--- src/rtl/ula_multiciclo.sv ---
// Multi-cycle execute unit: single-cycle ALU ops, 32-cycle shift-add multiply, optional
// 32-cycle restoring divide (compiled in when ULA_DIV_EN is defined).
module ula_multiciclo (
  input  logic        clock,
  input  logic        reset,
  input  logic        start,
  input  logic [2:0]  op,
  input  logic [31:0] regR1,
  input  logic [31:0] regR2,
  input  logic [4:0]  add_regD_in,
  output logic [31:0] result,
  output logic [4:0]  add_regD,
  output logic [1:0]  UC_out,
  output logic        busy,
  output logic        zero,
  output logic        erro
);

  typedef enum logic [1:0] {
    IDLE = 2'd0,
    MUL  = 2'd1,
    DIV  = 2'd2,
    DONE = 2'd3
  } state_t;

  localparam logic [2:0] OP_ADD = 3'b000;
  localparam logic [2:0] OP_SUB = 3'b001;
  localparam logic [2:0] OP_AND = 3'b010;
  localparam logic [2:0] OP_OR  = 3'b011;
  localparam logic [2:0] OP_XOR = 3'b100;
  localparam logic [2:0] OP_SLT = 3'b101;
  localparam logic [2:0] OP_MUL = 3'b110;
  localparam logic [2:0] OP_DIV = 3'b111;

  localparam logic [1:0] WR_EN  = 2'b01;
  localparam logic [1:0] WR_OFF = 2'b00;

  state_t      state;
  logic [4:0]  counter;
  logic [4:0]  dest;
  // MUL: opnd_a = multiplicand (shifts left), opnd_b = multiplier (shifts right), acc = partial sum.
  // DIV: opnd_a = dividend shifting out / quotient shifting in, opnd_b = divisor, acc = remainder.
  logic [31:0] opnd_a;
  logic [31:0] opnd_b;
  logic [31:0] acc;

  logic [31:0] simple_res;
  logic [31:0] mul_acc_next;

  always_comb begin
    simple_res = '0;
    case (op)
      OP_ADD:  simple_res = regR1 + regR2;
      OP_SUB:  simple_res = regR1 - regR2;
      OP_AND:  simple_res = regR1 & regR2;
      OP_OR:   simple_res = regR1 | regR2;
      OP_XOR:  simple_res = regR1 ^ regR2;
      OP_SLT:  simple_res = {31'd0, ($signed(regR1) < $signed(regR2))};
      default: simple_res = '0;
    endcase
  end

  assign mul_acc_next = acc + (opnd_b[0] ? opnd_a : 32'd0);

`ifdef ULA_DIV_EN
  logic [32:0] rem_shift;
  logic [32:0] rem_diff;
  logic        quo_bit;
  logic [31:0] rem_next;
  logic [31:0] quo_next;

  // A non-negative trial difference means the divisor fits: keep it and shift in a 1.
  always_comb begin
    rem_shift = {acc, opnd_a[31]};
    rem_diff  = rem_shift - {1'b0, opnd_b};
    quo_bit   = ~rem_diff[32];
    rem_next  = quo_bit ? rem_diff[31:0] : rem_shift[31:0];
    quo_next  = {opnd_a[30:0], quo_bit};
  end
`endif

  always_ff @(posedge clock or posedge reset) begin
    if (reset) begin
      state    <= IDLE;
      counter  <= '0;
      dest     <= '0;
      opnd_a   <= '0;
      opnd_b   <= '0;
      acc      <= '0;
      result   <= '0;
      add_regD <= '0;
      UC_out   <= WR_OFF;
      busy     <= 1'b0;
      zero     <= 1'b0;
      erro     <= 1'b0;
    end else begin
      UC_out <= WR_OFF;
      case (state)
        IDLE: begin
          if (start) begin
            busy <= 1'b1;
            if (op == OP_MUL) begin
              dest    <= add_regD_in;
              opnd_a  <= regR1;
              opnd_b  <= regR2;
              acc     <= '0;
              counter <= '0;
              state   <= MUL;
            end else if (op == OP_DIV) begin
`ifdef ULA_DIV_EN
              if (regR2 == 32'd0) begin
                result   <= 32'hFFFF_FFFF;
                add_regD <= add_regD_in;
                zero     <= 1'b0;
                erro     <= 1'b1;
                UC_out   <= WR_EN;
                state    <= DONE;
              end else begin
                dest    <= add_regD_in;
                opnd_a  <= regR1;
                opnd_b  <= regR2;
                acc     <= '0;
                counter <= '0;
                state   <= DIV;
              end
`else
              // No divider: flag the error but suppress the bank writeback.
              result   <= '0;
              add_regD <= add_regD_in;
              zero     <= 1'b1;
              erro     <= 1'b1;
              state    <= DONE;
`endif
            end else begin
              result   <= simple_res;
              add_regD <= add_regD_in;
              zero     <= (simple_res == 32'd0);
              erro     <= 1'b0;
              UC_out   <= WR_EN;
              state    <= DONE;
            end
          end
        end

        MUL: begin
          acc     <= mul_acc_next;
          opnd_a  <= {opnd_a[30:0], 1'b0};
          opnd_b  <= {1'b0, opnd_b[31:1]};
          counter <= counter + 5'd1;
          if (counter == 5'd31) begin
            result   <= mul_acc_next;
            add_regD <= dest;
            zero     <= (mul_acc_next == 32'd0);
            erro     <= 1'b0;
            UC_out   <= WR_EN;
            counter  <= '0;
            state    <= DONE;
          end
        end

        DIV: begin
`ifdef ULA_DIV_EN
          acc     <= rem_next;
          opnd_a  <= quo_next;
          counter <= counter + 5'd1;
          if (counter == 5'd31) begin
            result   <= quo_next;
            add_regD <= dest;
            zero     <= (quo_next == 32'd0);
            erro     <= 1'b0;
            UC_out   <= WR_EN;
            counter  <= '0;
            state    <= DONE;
          end
`else
          state <= IDLE;
          busy  <= 1'b0;
`endif
        end

        DONE: begin
          state <= IDLE;
          busy  <= 1'b0;
          erro  <= 1'b0;
        end

        default: begin
          state <= IDLE;
          busy  <= 1'b0;
        end
      endcase
    end
  end

endmodule

--- config.mk ---
export PLATFORM = asap7
export DESIGN_NAME = ula_multiciclo
export DESIGN_NICKNAME = d
export VERILOG_FILES = /design/src/rtl/ula_multiciclo.sv
export SDC_FILE = /design/constraint.sdc
export NUM_CORES = 1
export LEC_CHECK = 0
export BUFFER_PORTS_ARGS = -buffer_cell BUFx4_ASAP7_75t_R
export CORE_MARGIN = 1
export CORE_UTILIZATION = 57
export CORNER = TC
export DETAILED_ROUTE_END_ITERATION = 10
export PLACE_DENSITY = 0.8
export SKIP_LAST_GASP = 1
export SYNTH_ARGS = -nofsm -noshare
export SYNTH_HDL_FRONTEND = slang
export SYNTH_SLANG_ARGS = --single-unit
--- constraint.sdc ---
# times in ps, capacitances in fF
create_clock -name clock -period 670 [get_ports clock]
set_clock_uncertainty 10 [all_clocks]
set_input_delay 33.5 -clock clock [delete_from_list [all_inputs] [get_ports clock]]
set_output_delay 33.5 -clock clock [all_outputs]
set_load 10 [all_outputs]
Yosys cells after proc, flatten, opt, wreduce, memory -nomap -nowiden
Index checks and enable logic that the tools add are counted.

storage, ports and cells
  bits of input ports = 75
  output and inout bits = 42
  flip-flop bits (word level) = 150

operators by class
  bitwise operators = 3
  $add $sub $neg = 4
  $lt $le $gt $ge = 1
  reduce and logical (&&, ||, !) cells = 14
  equal/unequal tests = 15
  multiplexer cells = 45

operator list
  operator                                                          count
  32-bit two-way mux                                                11
  32-bit case mux with 2 select lines                               4
  32-bit case mux with 6 select lines                               1
  32-bit adder                                                      2
  32-bit logical NOT                                                2
  32-bit AND                                                        1
  32-bit < comparator                                               1
  32-bit bitwise OR                                                 1
  32-bit subtractor                                                 1
  32-bit XOR                                                        1
  5-bit two-way mux                                                 6
  5-bit case mux with 2 select lines                                2
  1-bit two-way mux                                                 13
  3-bit == test (second input constant)                             4
  2-bit != test (second input constant)                             4
  4-bit AND reduction                                               2
  3-bit by 2-bit == test with 1-bit output (second input constant)  2
  2-bit two-way mux                                                 3
  1-bit case mux with 2 select lines                                3
  2-bit case mux with 3 select lines                                1
  3-bit AND reduction                                               2
  5-bit by 1-bit adder with 5-bit output (second input constant)    1
  5-bit == test (second input constant)                             1
  2-bit == test (second input constant)                             2
  9 further kinds                                                   11

Logic depth before layout (Yosys ltp)
Gate-level depths: netlist of the first run.

  word-level depth = 7
  gate-level depth with buffers = 18
  depth with buffers taken out = 15

Worst setup path before layout of the first run
Ideal clock, no wire load.

  path kind = register -> register
  start point = register opnd_b[0]
  end point = register zero
  data arrival time = 652.4 ps
  path slack = -11.5 ps
  cell stages (with the launch flop) = 19
  required time = 640.9 ps
  buffers on the path = 5
  cells stage by stage = DFFASRHQNx1 BUFx3 BUFx2 BUFx3 BUFx2 BUFx2 OR2x2 FAx1 XNOR2x2 XNOR2x2 AND2x2 AND4x1 AND3x1 NAND3x1 OR5x1 NOR3x1 AND5x1 AND5x1 OA31x2

on the way
  word-level cells in the longest chain between the ends = 5

ends and longest elaborated chain
  item                                line  RTL
  start: declaration                  44    logic [31:0] opnd_b;
  start signal: assignment            105   opnd_b <= regR2;
  start signal: assignment            148   opnd_b <= {1'b0, opnd_b[31:1]};
  32-bit two-way mux                  63    assign mul_acc_next = acc + (opnd_b[0] ? opnd_a : 32'd0);
  32-bit adder                        63
  32-bit logical NOT                  153   zero <= (mul_acc_next == 32'd0);
  1-bit two-way mux                   150   if (counter == 5'd31) begin
  1-bit case mux with 2 select lines  98    case (state)
  end signal: assignment              137   zero <= (simple_res == 32'd0);
  end signal: assignment              153
  end: declaration                    15    output logic zero,

Every way passes these cells. The select of a mux whose other input is x is not followed.
A chain may end at the register's enable or synchronous reset.

Worst setup path in the final report of the first run
Ends and elaborated chain as after synthesis.

==> run metrics, run 1 <==
status=completed; deepest clock path buffer count=2; P per Cell Area=between 9000 and 10000 nW/µm²; Mapped Area=~250 µm²; H-tree levels=4; ANT cells=0; Core ar.=~420 µm²; Hold WS=about 5.4 ps; worst-path fanout max=61; syn_area_per_cell=between 0.1 and 0.15 µm²; most frequent cells in the layout=AO21x1 (173), DFFASRHQNx1 (149), TIEHIx1 (149); Hold Path Origin=regR2[25]; row cnt=76; leakage=205 nW; Die Wd=between 20 and 25 µm; clock slew at reported path FFs=about 19 ps; Critical Path AT=between 600 and 700 ps; post-CTS sizing=0; CP cell instances=BUFx6f > NOR2x1 > XNOR2x2 > AO32x1 > AO221x1 > OA211x2 > AO21x1 > AO21x1 > XOR2x2 > NOR2x1 > AND5x1 > AND5x1 > OA31x2; Pins Over Slew Limit=0; vias in the first global route=approximately 18000; die area=517 µm²; DR vias=~20000; FFs w/ async S/R, synth=100%; Hold Path Cell Cnt=5; maximum VDD drop=roughly 0.005 V; # setup viols final=0; Total Routing Usage GR=14.4%; CP required=~740 ps; nets=around 2300; area of the multi-input gates=170 µm²; FF+latch count, synth=~150; Starting DRT DRC Count=around 630; DP Wirelength=approximately 4800 µm; GRT overflow=0; Synth Flop Type=DFFASRHQNx1; Setup Total Neg Slack=0 ps; final worst path period share=between 80% and 90%; gpl congestion=between 0.6 and 0.7; Slowest Stage Delay on Critical Path=about 80 ps; Period minus WS final=a little under 600 ps; largest net degree at the start of global routing=around 110; Layout fillers=approximately 2200; Syn-to-layout area delta=11.0%; RSZ-0062 raised after global routing=no; critical path's slowest cell=DFFASRHQNx1; share of layout cells above drive strength 1=43.4%; Post-Place Cells=approximately 2200; global-route wire length before repair=about 9400 µm; Pre-Repair DR Iteration Count=4; Hold Fails Final Rpt=0; PnR Total Power=approximately 2.6 mW; root buf cell=BUFx4; delay-heaviest family, CP=compound AO/OA/AOI/OAI gates; max frequency=around 1.7 GHz; reg2reg end=zero; Clock Latency Late Sink=100 ps; CTS tree=done; WL per Instance=~2.6 µm; clk sink count=149; Worst Path Buf+Inv=1; Syn Inst Count=slightly below 2000; Max Cap Violations=0; Netlist cell types=52; # DRC=0; r2r worst-path depth=13; final WL=between 6000 and 7000 µm; most common library cell in the layout ignoring fill and taps=AO21x1; Register Area=between 50 and 60 µm²; Worst slew margin=26.1%; input/output buffers=between 100 and 150; Inserted Clock Buffers=17; Critical R2R Launch=opnd_b[0]; Worst Tran Pin Value=about 240 ps; Hold WC Path Type=primary input to flip-flop; R2R Setup Slk=76 ps; Detail Route Antenna Nets=0; Warnings, synthesis=1; Worst Hold Path EP=opnd_b[25]; DR vias/cell=8.50; Layout Cells excl Fill=around 2400; WS Path Type=flip-flop to flip-flop; Die Span Y=22.7 µm; Starting Density=roughly 58%; post-synthesis sequential area ratio=23.0%; Startpoint Class=flip-flop; # IOs=117; CP Capture Type=flip-flop
-- where the power goes --
part | internal (mW) | switching (mW) | leakage [nW]
clock | 0.126 | 0.130 | 7.44
combinational | 0.868 | 0.883 | 170
sequential | 0.453 | 0.175 | 26.9
-- cell type report --
class                           count  area share, %
Multi-Input combinational cell   1518           62.6
Sequential cell                   149           20.7
Timing Repair Buffer              240           7.94
Tie cell                          150           2.41
Inverter                          138           2.24
Tap cell                          152           1.63
Clock buffer                       18           1.31
Clock inverter                     13           1.12
-- synthesized netlist by cell type, drive strengths merged, types with 25 or more instances --
cell | number | share of area, %
MAJ | 85 | 4.5
XNOR2 | 84 | 5.5
BUF | 162 | 5.0
NAND2 | 109 | 3.9
AND2 | 144 | 5.1
NOR2 | 80 | 2.9
XOR2 | 64 | 4.2
DFFASRHQN | 149 | 23
INV | 138 | 2.5
OR2 | 96 | 3.4
OR3 | 48 | 1.7
AO32 | 47 | 2.2
AO21 | 174 | 6.2
OA211 | 120 | 5.7
AO221 | 25 | 1.5
OAI21 | 40 | 1.9
AND3 | 72 | 2.6
OA21 | 57 | 2.4
AOI21 | 114 | 5.4
AND4 | 30 | 1.3
-- state kept, by name (all words and copies together) (netlist names) --
register  flops
dest          5
busy          1
opnd_b       32
erro          1
add_regD      5
counter       5
UC_out        1
result       32
state         2
acc          32
zero          1
opnd_a       32
-- per-stage QoR --
| stage | instance area (µm²) | setup slack, ps | util, % |
|---|---|---|---|
| 2_1_floorplan | 252 | 0.570 | - |
| 3_3_place_gp | 258 | 108 | 60.9 |
| 3_5_place_dp | 258 | 98.2 | 60.9 |
| 4_1_cts | 271 | 96.0 | 63.9 |
| 5_1_grt | 272 | 76.5 | 64.2 |
| 6_report | 272 | 76.0 | 64.2 |
-- repair_timing --
action / 4_1_cts / 5_1_grt
endpoints found under the hold margin: 132 / 16
setup buffers: 0 / 0
endpoints found under the setup margin: 0 / 0
hold buffers: 85 / 16
-- cell families (layout without fill, tap and decap cells) --
kind of cell / count (synthesis) / in the layout / share of synthesized area, %
buffers and inverters: 300 / 409 / 7.45
xor gates and xnor gates: 148 / 148 / 9.69
other: 2 / 150 / 0.0357
and+or+nand+nor: 603 / 603 / 22.4
adders and majority gates: 87 / 87 / 4.71
DFF: 149 / 149 / 23.0
AOI/OAI and AO/OA: 680 / 680 / 32.7
-- routing by layer --
layer | global-route usage [%] | part of all wire, % | wire length, µm
M5 | 3.41 | 2.8 | 172
M7 | 0 | 0 | 0
M2 | 33.3 | 33 | 2070
M4 | 3.36 | 13 | 804
M3 | 30.1 | 51 | 3150
M6 | 0 | 0 | 0
-- worst max path at each step --
stage / slack [ps] / cells past startpoint / endpoint / startpoint
global placement: 108 / 13 / zero / opnd_b[0]
floorplan: 0.6 / 18 / zero / opnd_b[0]
finish: 76 / 13 / zero / opnd_b[0]
global route: 76 / 13 / zero / opnd_b[0]
detailed placement: 98 / 13 / zero / opnd_b[0]
CTS: 96 / 13 / zero / opnd_b[0]
-- worst reg2reg max path, stage delays in order (launching register included) --
cell         delay, ps
DFFASRHQNx1         80
BUFx6f              41
NOR2x1              67
XNOR2x2             43
AO32x1              46
AO221x1             37
OA211x2             38
AO21x1              32
AO21x1              30
XOR2x2              30
NOR2x1              13
AND5x1              42
AND5x1              41
OA31x2              29
Note: power is estimated with default switching activity, not from simulation.
==> run 2: changes to the inputs <==
--- a/config.mk
+++ b/config.mk
@@ -10,8 +10,11 @@
 export CORE_UTILIZATION = 57
 export CORNER = TC
 export DETAILED_ROUTE_END_ITERATION = 10
+export GPL_ROUTABILITY_DRIVEN = 0
+export MAX_ROUTING_LAYER = M5
 export PLACE_DENSITY = 0.8
 export SKIP_LAST_GASP = 1
+export SLEW_MARGIN = 20
 export SYNTH_ARGS = -nofsm -noshare
 export SYNTH_HDL_FRONTEND = slang
 export SYNTH_SLANG_ARGS = --single-unit
==> run 2 against run 1 <==
  * Die area is the same
  * Sequential cell count is the same
  * Cell count shrank 0.67%
  * Count of clock-buffer cells in the layout is the same
  * Sequential power is essentially flat
  * Worst hold slack gained 0.12 ps
  * Critical path depth is the same
  * Global-route usage grew 4.3 points
  * Critical endpoint unchanged
==> run metrics, run 2 (same netlist as run 1, synthesis figures left out) <==
status=completed; Hold Fails Final Rpt=0 (unchanged); Die Wd=22.7 µm (unchanged); DR vias/cell=8.48 (-0.24%); root buf cell=BUFx4; share of layout cells above drive strength 1=42.9% (-0.41 points); vias in the first global route=17543 (-1.8%); clock slew at reported path FFs=18 ps (about the same); Max Cap Violations=0 (unchanged); Hold Buf Count CTS=81 (-4.7%); post-CTS setup buffers=0 (unchanged); row cnt=76 (unchanged); clk sink count=149 (unchanged); Hold Path Origin=regR2[30]; RSZ-0062 raised after global routing=no; GRT overflow=0 (unchanged); Die Span Y=22.7 µm (unchanged); Hold WC Path Type=primary input to flip-flop; Startpoint Class=flip-flop; Total Routing Usage GR=18.7% (+4.3 points); Clock Latency Late Sink=96 ps (-4 ps); Starting DRT DRC Count=668 (+5.5%); Pre-Repair DR Iteration Count=4 (unchanged); Worst Hold Path EP=opnd_b[30]; Setup Total Neg Slack=0 ps (unchanged); GR peak layer=M2; WL per Instance=2.61 µm (+0.27%); Detail Route Antenna Nets=0 (unchanged); pre-CTS setup slack=101 ps (+2.65 ps); Inserted Clock Buffers=17 (unchanged); ANT cells=0 (unchanged); worst-path fanout max=61 (unchanged); final worst path period share=86.9% (-1.8 points); most common library cell in the layout ignoring fill and taps=AO21x1; Hold Path Cell Cnt=5 (unchanged); CP Capture Type=flip-flop; PnR Total Power=2.63 mW (-0.35%); WS Path Type=flip-flop to flip-flop; r2r worst-path depth=13 (unchanged); global-route wire length before repair=9400 µm (-0.42%); Layout Cells excl Fill=2362 (-0.67%); die area=517 µm² (unchanged); CP cell instances=BUFx6f > NOR2x1 > XNOR2x2 > AO32x1 > OA211x2 > AO21x1 > AO21x1 > AO221x1 > XNOR2x2 > AND2x2 > AND5x1 > AND5x1 > OA31x2; final instance area=271 µm² (-0.59%); largest net degree at the start of global routing=114 (unchanged); CP required=733 ps (-5 ps); Worst Tran Pin Value=213 ps (-23.1 ps); Starting Density=57.8% (unchanged); final WL=6170 µm (-0.40%); area of placed instances=258 µm² (about the same); Pins Over Slew Limit=0 (unchanged); # DRC=0 (unchanged); DP Wirelength=4760 µm (-0.46%); M4 Usage GRT=2.58% (-0.78 points); max frequency=1.72 GHz (+2.1%); Core ar.=424 µm² (unchanged); H-tree levels=4 (unchanged); # setup viols final=0 (unchanged); # IOs=117 (unchanged); critical path's slowest cell=DFFASRHQNx1; most frequent cells in the layout=AO21x1 (173), DFFASRHQNx1 (149), TIEHIx1 (149); M2 Usage GRT=34.0% (+0.67 points); maximum VDD drop=0.00527 V (+4.4%); CTS tree=done; final core utilization=63.8% (-0.38 points); Slowest Stage Delay on Critical Path=80 ps (about the same); Critical R2R Launch=opnd_b[0]; leakage=204 nW (-0.46%); setup ws final=88.0 ps (+12.0 ps); Hold WS=5.47 ps (+0.116 ps); DR vias=20022 (-0.91%); deepest clock path buffer count=2 (unchanged); Syn-to-layout area delta=10.3%; GR Util M3=30.1% (+0.047 points); R2R Setup Slk=88 ps (+12 ps); input/output buffers=115 (unchanged); nets=2274 (-0.74%); P per Cell Area=9700 nW/µm² (+0.24%); reg2reg end=zero; Post-Place Cells=2244 (-0.089%); post-CTS sizing=0 (unchanged); Period minus WS final=582 ps (-12.0 ps); Critical Path AT=645 ps (-17 ps); Worst slew margin=33.3% (+7.2 points)
## run 2: where the power goes
part	switching (mW)	internal, mW	leakage (nW)
registers	0.176	0.452	26.9
clock network	0.129	0.121	7.24
logic	0.880	0.868	170
## run 2: final cells by class
type | instances | area, µm²
multi-input cells | 1518 | 170
fillers | 2275 | 154
flip-flops and latches | 149 | 56.5
repair buffers | 223 | 20.7
tie cells | 150 | 6.56
inverters | 138 | 6.09
well taps | 152 | 4.43
clock buffers | 18 | 3.44
clock inverters | 14 | 2.48
## run 2: worst max path at each step
stage                   start  slack [ps]  endpoint  depth (start not counted)
global placement    opnd_b[0]         108      zero                         13
floorplan           opnd_b[0]         0.6      zero                         18
finish              opnd_b[0]          88      zero                         13
CTS                 opnd_b[0]          99      zero                         13
global route        opnd_b[0]          80      zero                         13
detailed placement  opnd_b[0]         101      zero                         13
## run 2: critical path: cells and delay by family (launching register included)
family | cells | cell delay (ps)
xor gates and xnor gates | 2 | 76
DFF | 1 | 80
and+or+nand+nor | 4 | 130
AOI/OAI and AO/OA | 6 | 204
buffers and inverters | 1 | 44
## run 2: routing by layer
metal	vias up	wire length, µm	share of wire (%)
M1	7297	-	-
M2	11066	2090	34
M3	1517	3160	51
M4	142	779	13
M5	0	145	2.3
M6	0	0	0
M7	-	0	0
==> run 3: changes to the inputs <==
--- a/config.mk
+++ b/config.mk
@@ -12,7 +12,7 @@
 export DETAILED_ROUTE_END_ITERATION = 10
 export GPL_ROUTABILITY_DRIVEN = 0
 export MAX_ROUTING_LAYER = M5
-export PLACE_DENSITY = 0.8
+export PLACE_DENSITY = 0.82
 export SKIP_LAST_GASP = 1
 export SLEW_MARGIN = 20
 export SYNTH_ARGS = -nofsm -noshare
==> run 3 against run 2 <==
  * Sequential power is essentially flat
  * Worst hold slack lost 2.2 ps
  * Count of clock-buffer cells in the layout grew 2
  * Critical path depth grew 1
  * Clock power grew 2%
  * Via count grew 1.2%
  * Setup slack lost 11 ps
  * Highest routed layer unchanged
==> run metrics, run 3 (same netlist as run 1, synthesis figures left out) <==
most common library cell in the layout ignoring fill and taps=AO21x1; Hold WC Path Type=primary input to flip-flop; # IOs=117 (unchanged); leakage=206 nW (+1.1%); die area=517 µm² (unchanged); GRT overflow=0 (unchanged); Total Routing Usage GR=19.1% (+0.38 points); delay-heaviest family, CP=compound AO/OA/AOI/OAI gates; Starting Density=57.8% (unchanged); Hold Fails Final Rpt=0 (unchanged); final worst path period share=88.5% (+1.6 points); Pre-Repair DR Iteration Count=6 (+2); largest net degree at the start of global routing=112 (-1.8%); CTS tree=done; Sw Share=44.8% (-0.29 points); CP required=730 ps (-3 ps); # setup viols final=0 (unchanged); Worst Path Buf+Inv=3 (+2); post-CTS setup buffers=0 (unchanged); row cnt=76 (unchanged); DP Wirelength=4840 µm (+1.7%); Slowest Stage Delay on Critical Path=68 ps (-12 ps); Worst slew margin=36.8% (+3.4 points); Layout fillers=2158 (-5.1%); internal power=1.46 mW (+1.2%); Register Area=56.5 µm² (unchanged); maximum VDD drop=0.00666 V (+26%); Inserted Clock Buffers=17 (unchanged); Clock Latency Late Sink=93 ps (-3 ps); input/output buffers=115 (unchanged); pre-CTS setup slack=98.8 ps (-2.04 ps); clk sink count=149 (unchanged); max frequency=1.69 GHz (-1.9%); Pins Over Slew Limit=0 (unchanged); Setup Total Neg Slack=0 ps (unchanged); sequential share of power=23.8% (about the same); area of placed instances=258 µm² (about the same); Worst Tran Pin Value=202 ps (-10.9 ps); final instance area=271 µm² (about the same); CP cell instances=BUFx6f > INVx1 > BUFx3 > AND3x1 > AO32x1 > AO32x1 > AO22x1 > AOI211x1 > OA22x2 > OA22x2 > XOR2x2 > AND3x1 > AND5x1 > OA31x2; # DRC=0 (unchanged); Syn-to-layout area delta=10.3% (about the same); PnR Total Power=2.64 mW (+0.66%); deepest clock path buffer count=2 (unchanged); setup ws final=77.0 ps (-11.0 ps); root buf cell=BUFx4; share of layout cells above drive strength 1=42.7% (-0.29 points); Detail Route Antenna Nets=0 (unchanged); worst-path fanout max=50 (-18%); final WL=6320 µm (+2.4%); Clock power frac=9.7% (+0.2 points); P per Cell Area=9770 nW/µm² (+0.65%); CP Capture Type=flip-flop; Die Span Y=22.7 µm (unchanged); DR vias=20257 (+1.2%); Die Wd=22.7 µm (unchanged); Startpoint Class=flip-flop; WL per Instance=2.69 µm (+2.9%); global-route wire length before repair=9630 µm (+2.5%); RSZ-0062 raised after global routing=no; Critical Path AT=653 ps (+8 ps); most frequent cells in the layout=AO21x1 (173), DFFASRHQNx1 (149), TIEHIx1 (149); vias in the first global route=17763 (+1.3%); Comb pwr share=66.5% (about the same); Period minus WS final=593 ps (+11.0 ps); H-tree levels=4 (unchanged); Starting DRT DRC Count=635 (-4.9%); nets=2263 (-0.48%); DR vias/cell=8.62 (+1.6%); final core utilization=63.8% (about the same); status=completed; area of the multi-input gates=170 µm² (unchanged); clock slew at reported path FFs=20 ps (+2 ps); critical path's slowest cell=INVx1; Max Cap Violations=0 (unchanged); WS Path Type=flip-flop to flip-flop; Sw Pwr=1.18 mW (about the same); ANT cells=0 (unchanged); Core ar.=424 µm² (unchanged)
run 3: changes by cell type in the layout (fill, tap and decap cells not counted), moves of 2 or more:
cell / previous run / this run
BUFx3: 17 / 14
BUFx2: 86 / 73
BUFx6f: 3 / 6
INVx4: 1 / 4
INVx8: 3 / 1
CKINVDCx5p33: 3 / 1
BUFx24: 1 / 3
run 3: path summary, 6_finish.rpt:
kind	start	to	slack [ps]	depth (start not counted)
max in group asynchronous	reset	opnd_b[29]	486	8
worst max register to register	opnd_b[0]	zero	77	14
worst min-delay path	add_regD_in[2]	add_regD[2]	3	4
worst min register to register	opnd_b[3]	opnd_b[2]	40	1
min in group asynchronous	reset	dest[2]	16	6
worst max-delay path	opnd_b[0]	zero	77	14
run 3: cell type report:
type | instances | area share, %
Clock buffer | 20 | 1.46
Clock inverter | 12 | 0.706
Inverter | 138 | 2.25
Multi-Input combinational cell | 1518 | 63.0
Sequential cell | 149 | 20.9
Tap cell | 152 | 1.64
Tie cell | 150 | 2.42
Timing Repair Buffer | 212 | 7.68
run 3: power by group through the flow:
stage                     Combinational [mW]  Clock, mW  Sequential (mW)
final                                   1.76      0.256            0.629
after floorplan                         1.60          0            0.538
after global routing                    1.81      0.266            0.638
after detailed placement                1.73          0            0.632
after CTS                               1.74      0.257            0.626
after global placement                  1.71          0            0.628
run 3: repair_timing:
action                    4_1_cts  5_1_grt
hold endpoints to repair      146       23
hold buffers                   66        7
resized for setup               0        0
run 3: per-layer routing:
layer	part of all wire (%)	up-vias	wire length [µm]	global-route usage (%)
M7	0	-	0	-
M6	0	0	0	-
M5	2.0	0	128	2.54
M4	15	140	930	4.14
M3	50	1622	3160	30.0
M2	33	11220	2100	34.7
M1	-	7275	-	-
run 3: stage by stage:
stage | cells | hold slack (ps)
finish | 2351 | 3.31
global route | 2351 | 0.0943
CTS | 2340 | 0.0190
detailed placement | 2242 | 46.6
global placement | 2242 | 45.8
floorplan | 2117 | 34.2
run 3: worst min-delay path, stage by stage:
cell	delay (ps)
BUFx2	15
BUFx4	24
OA211x2	30
AO21x1	19
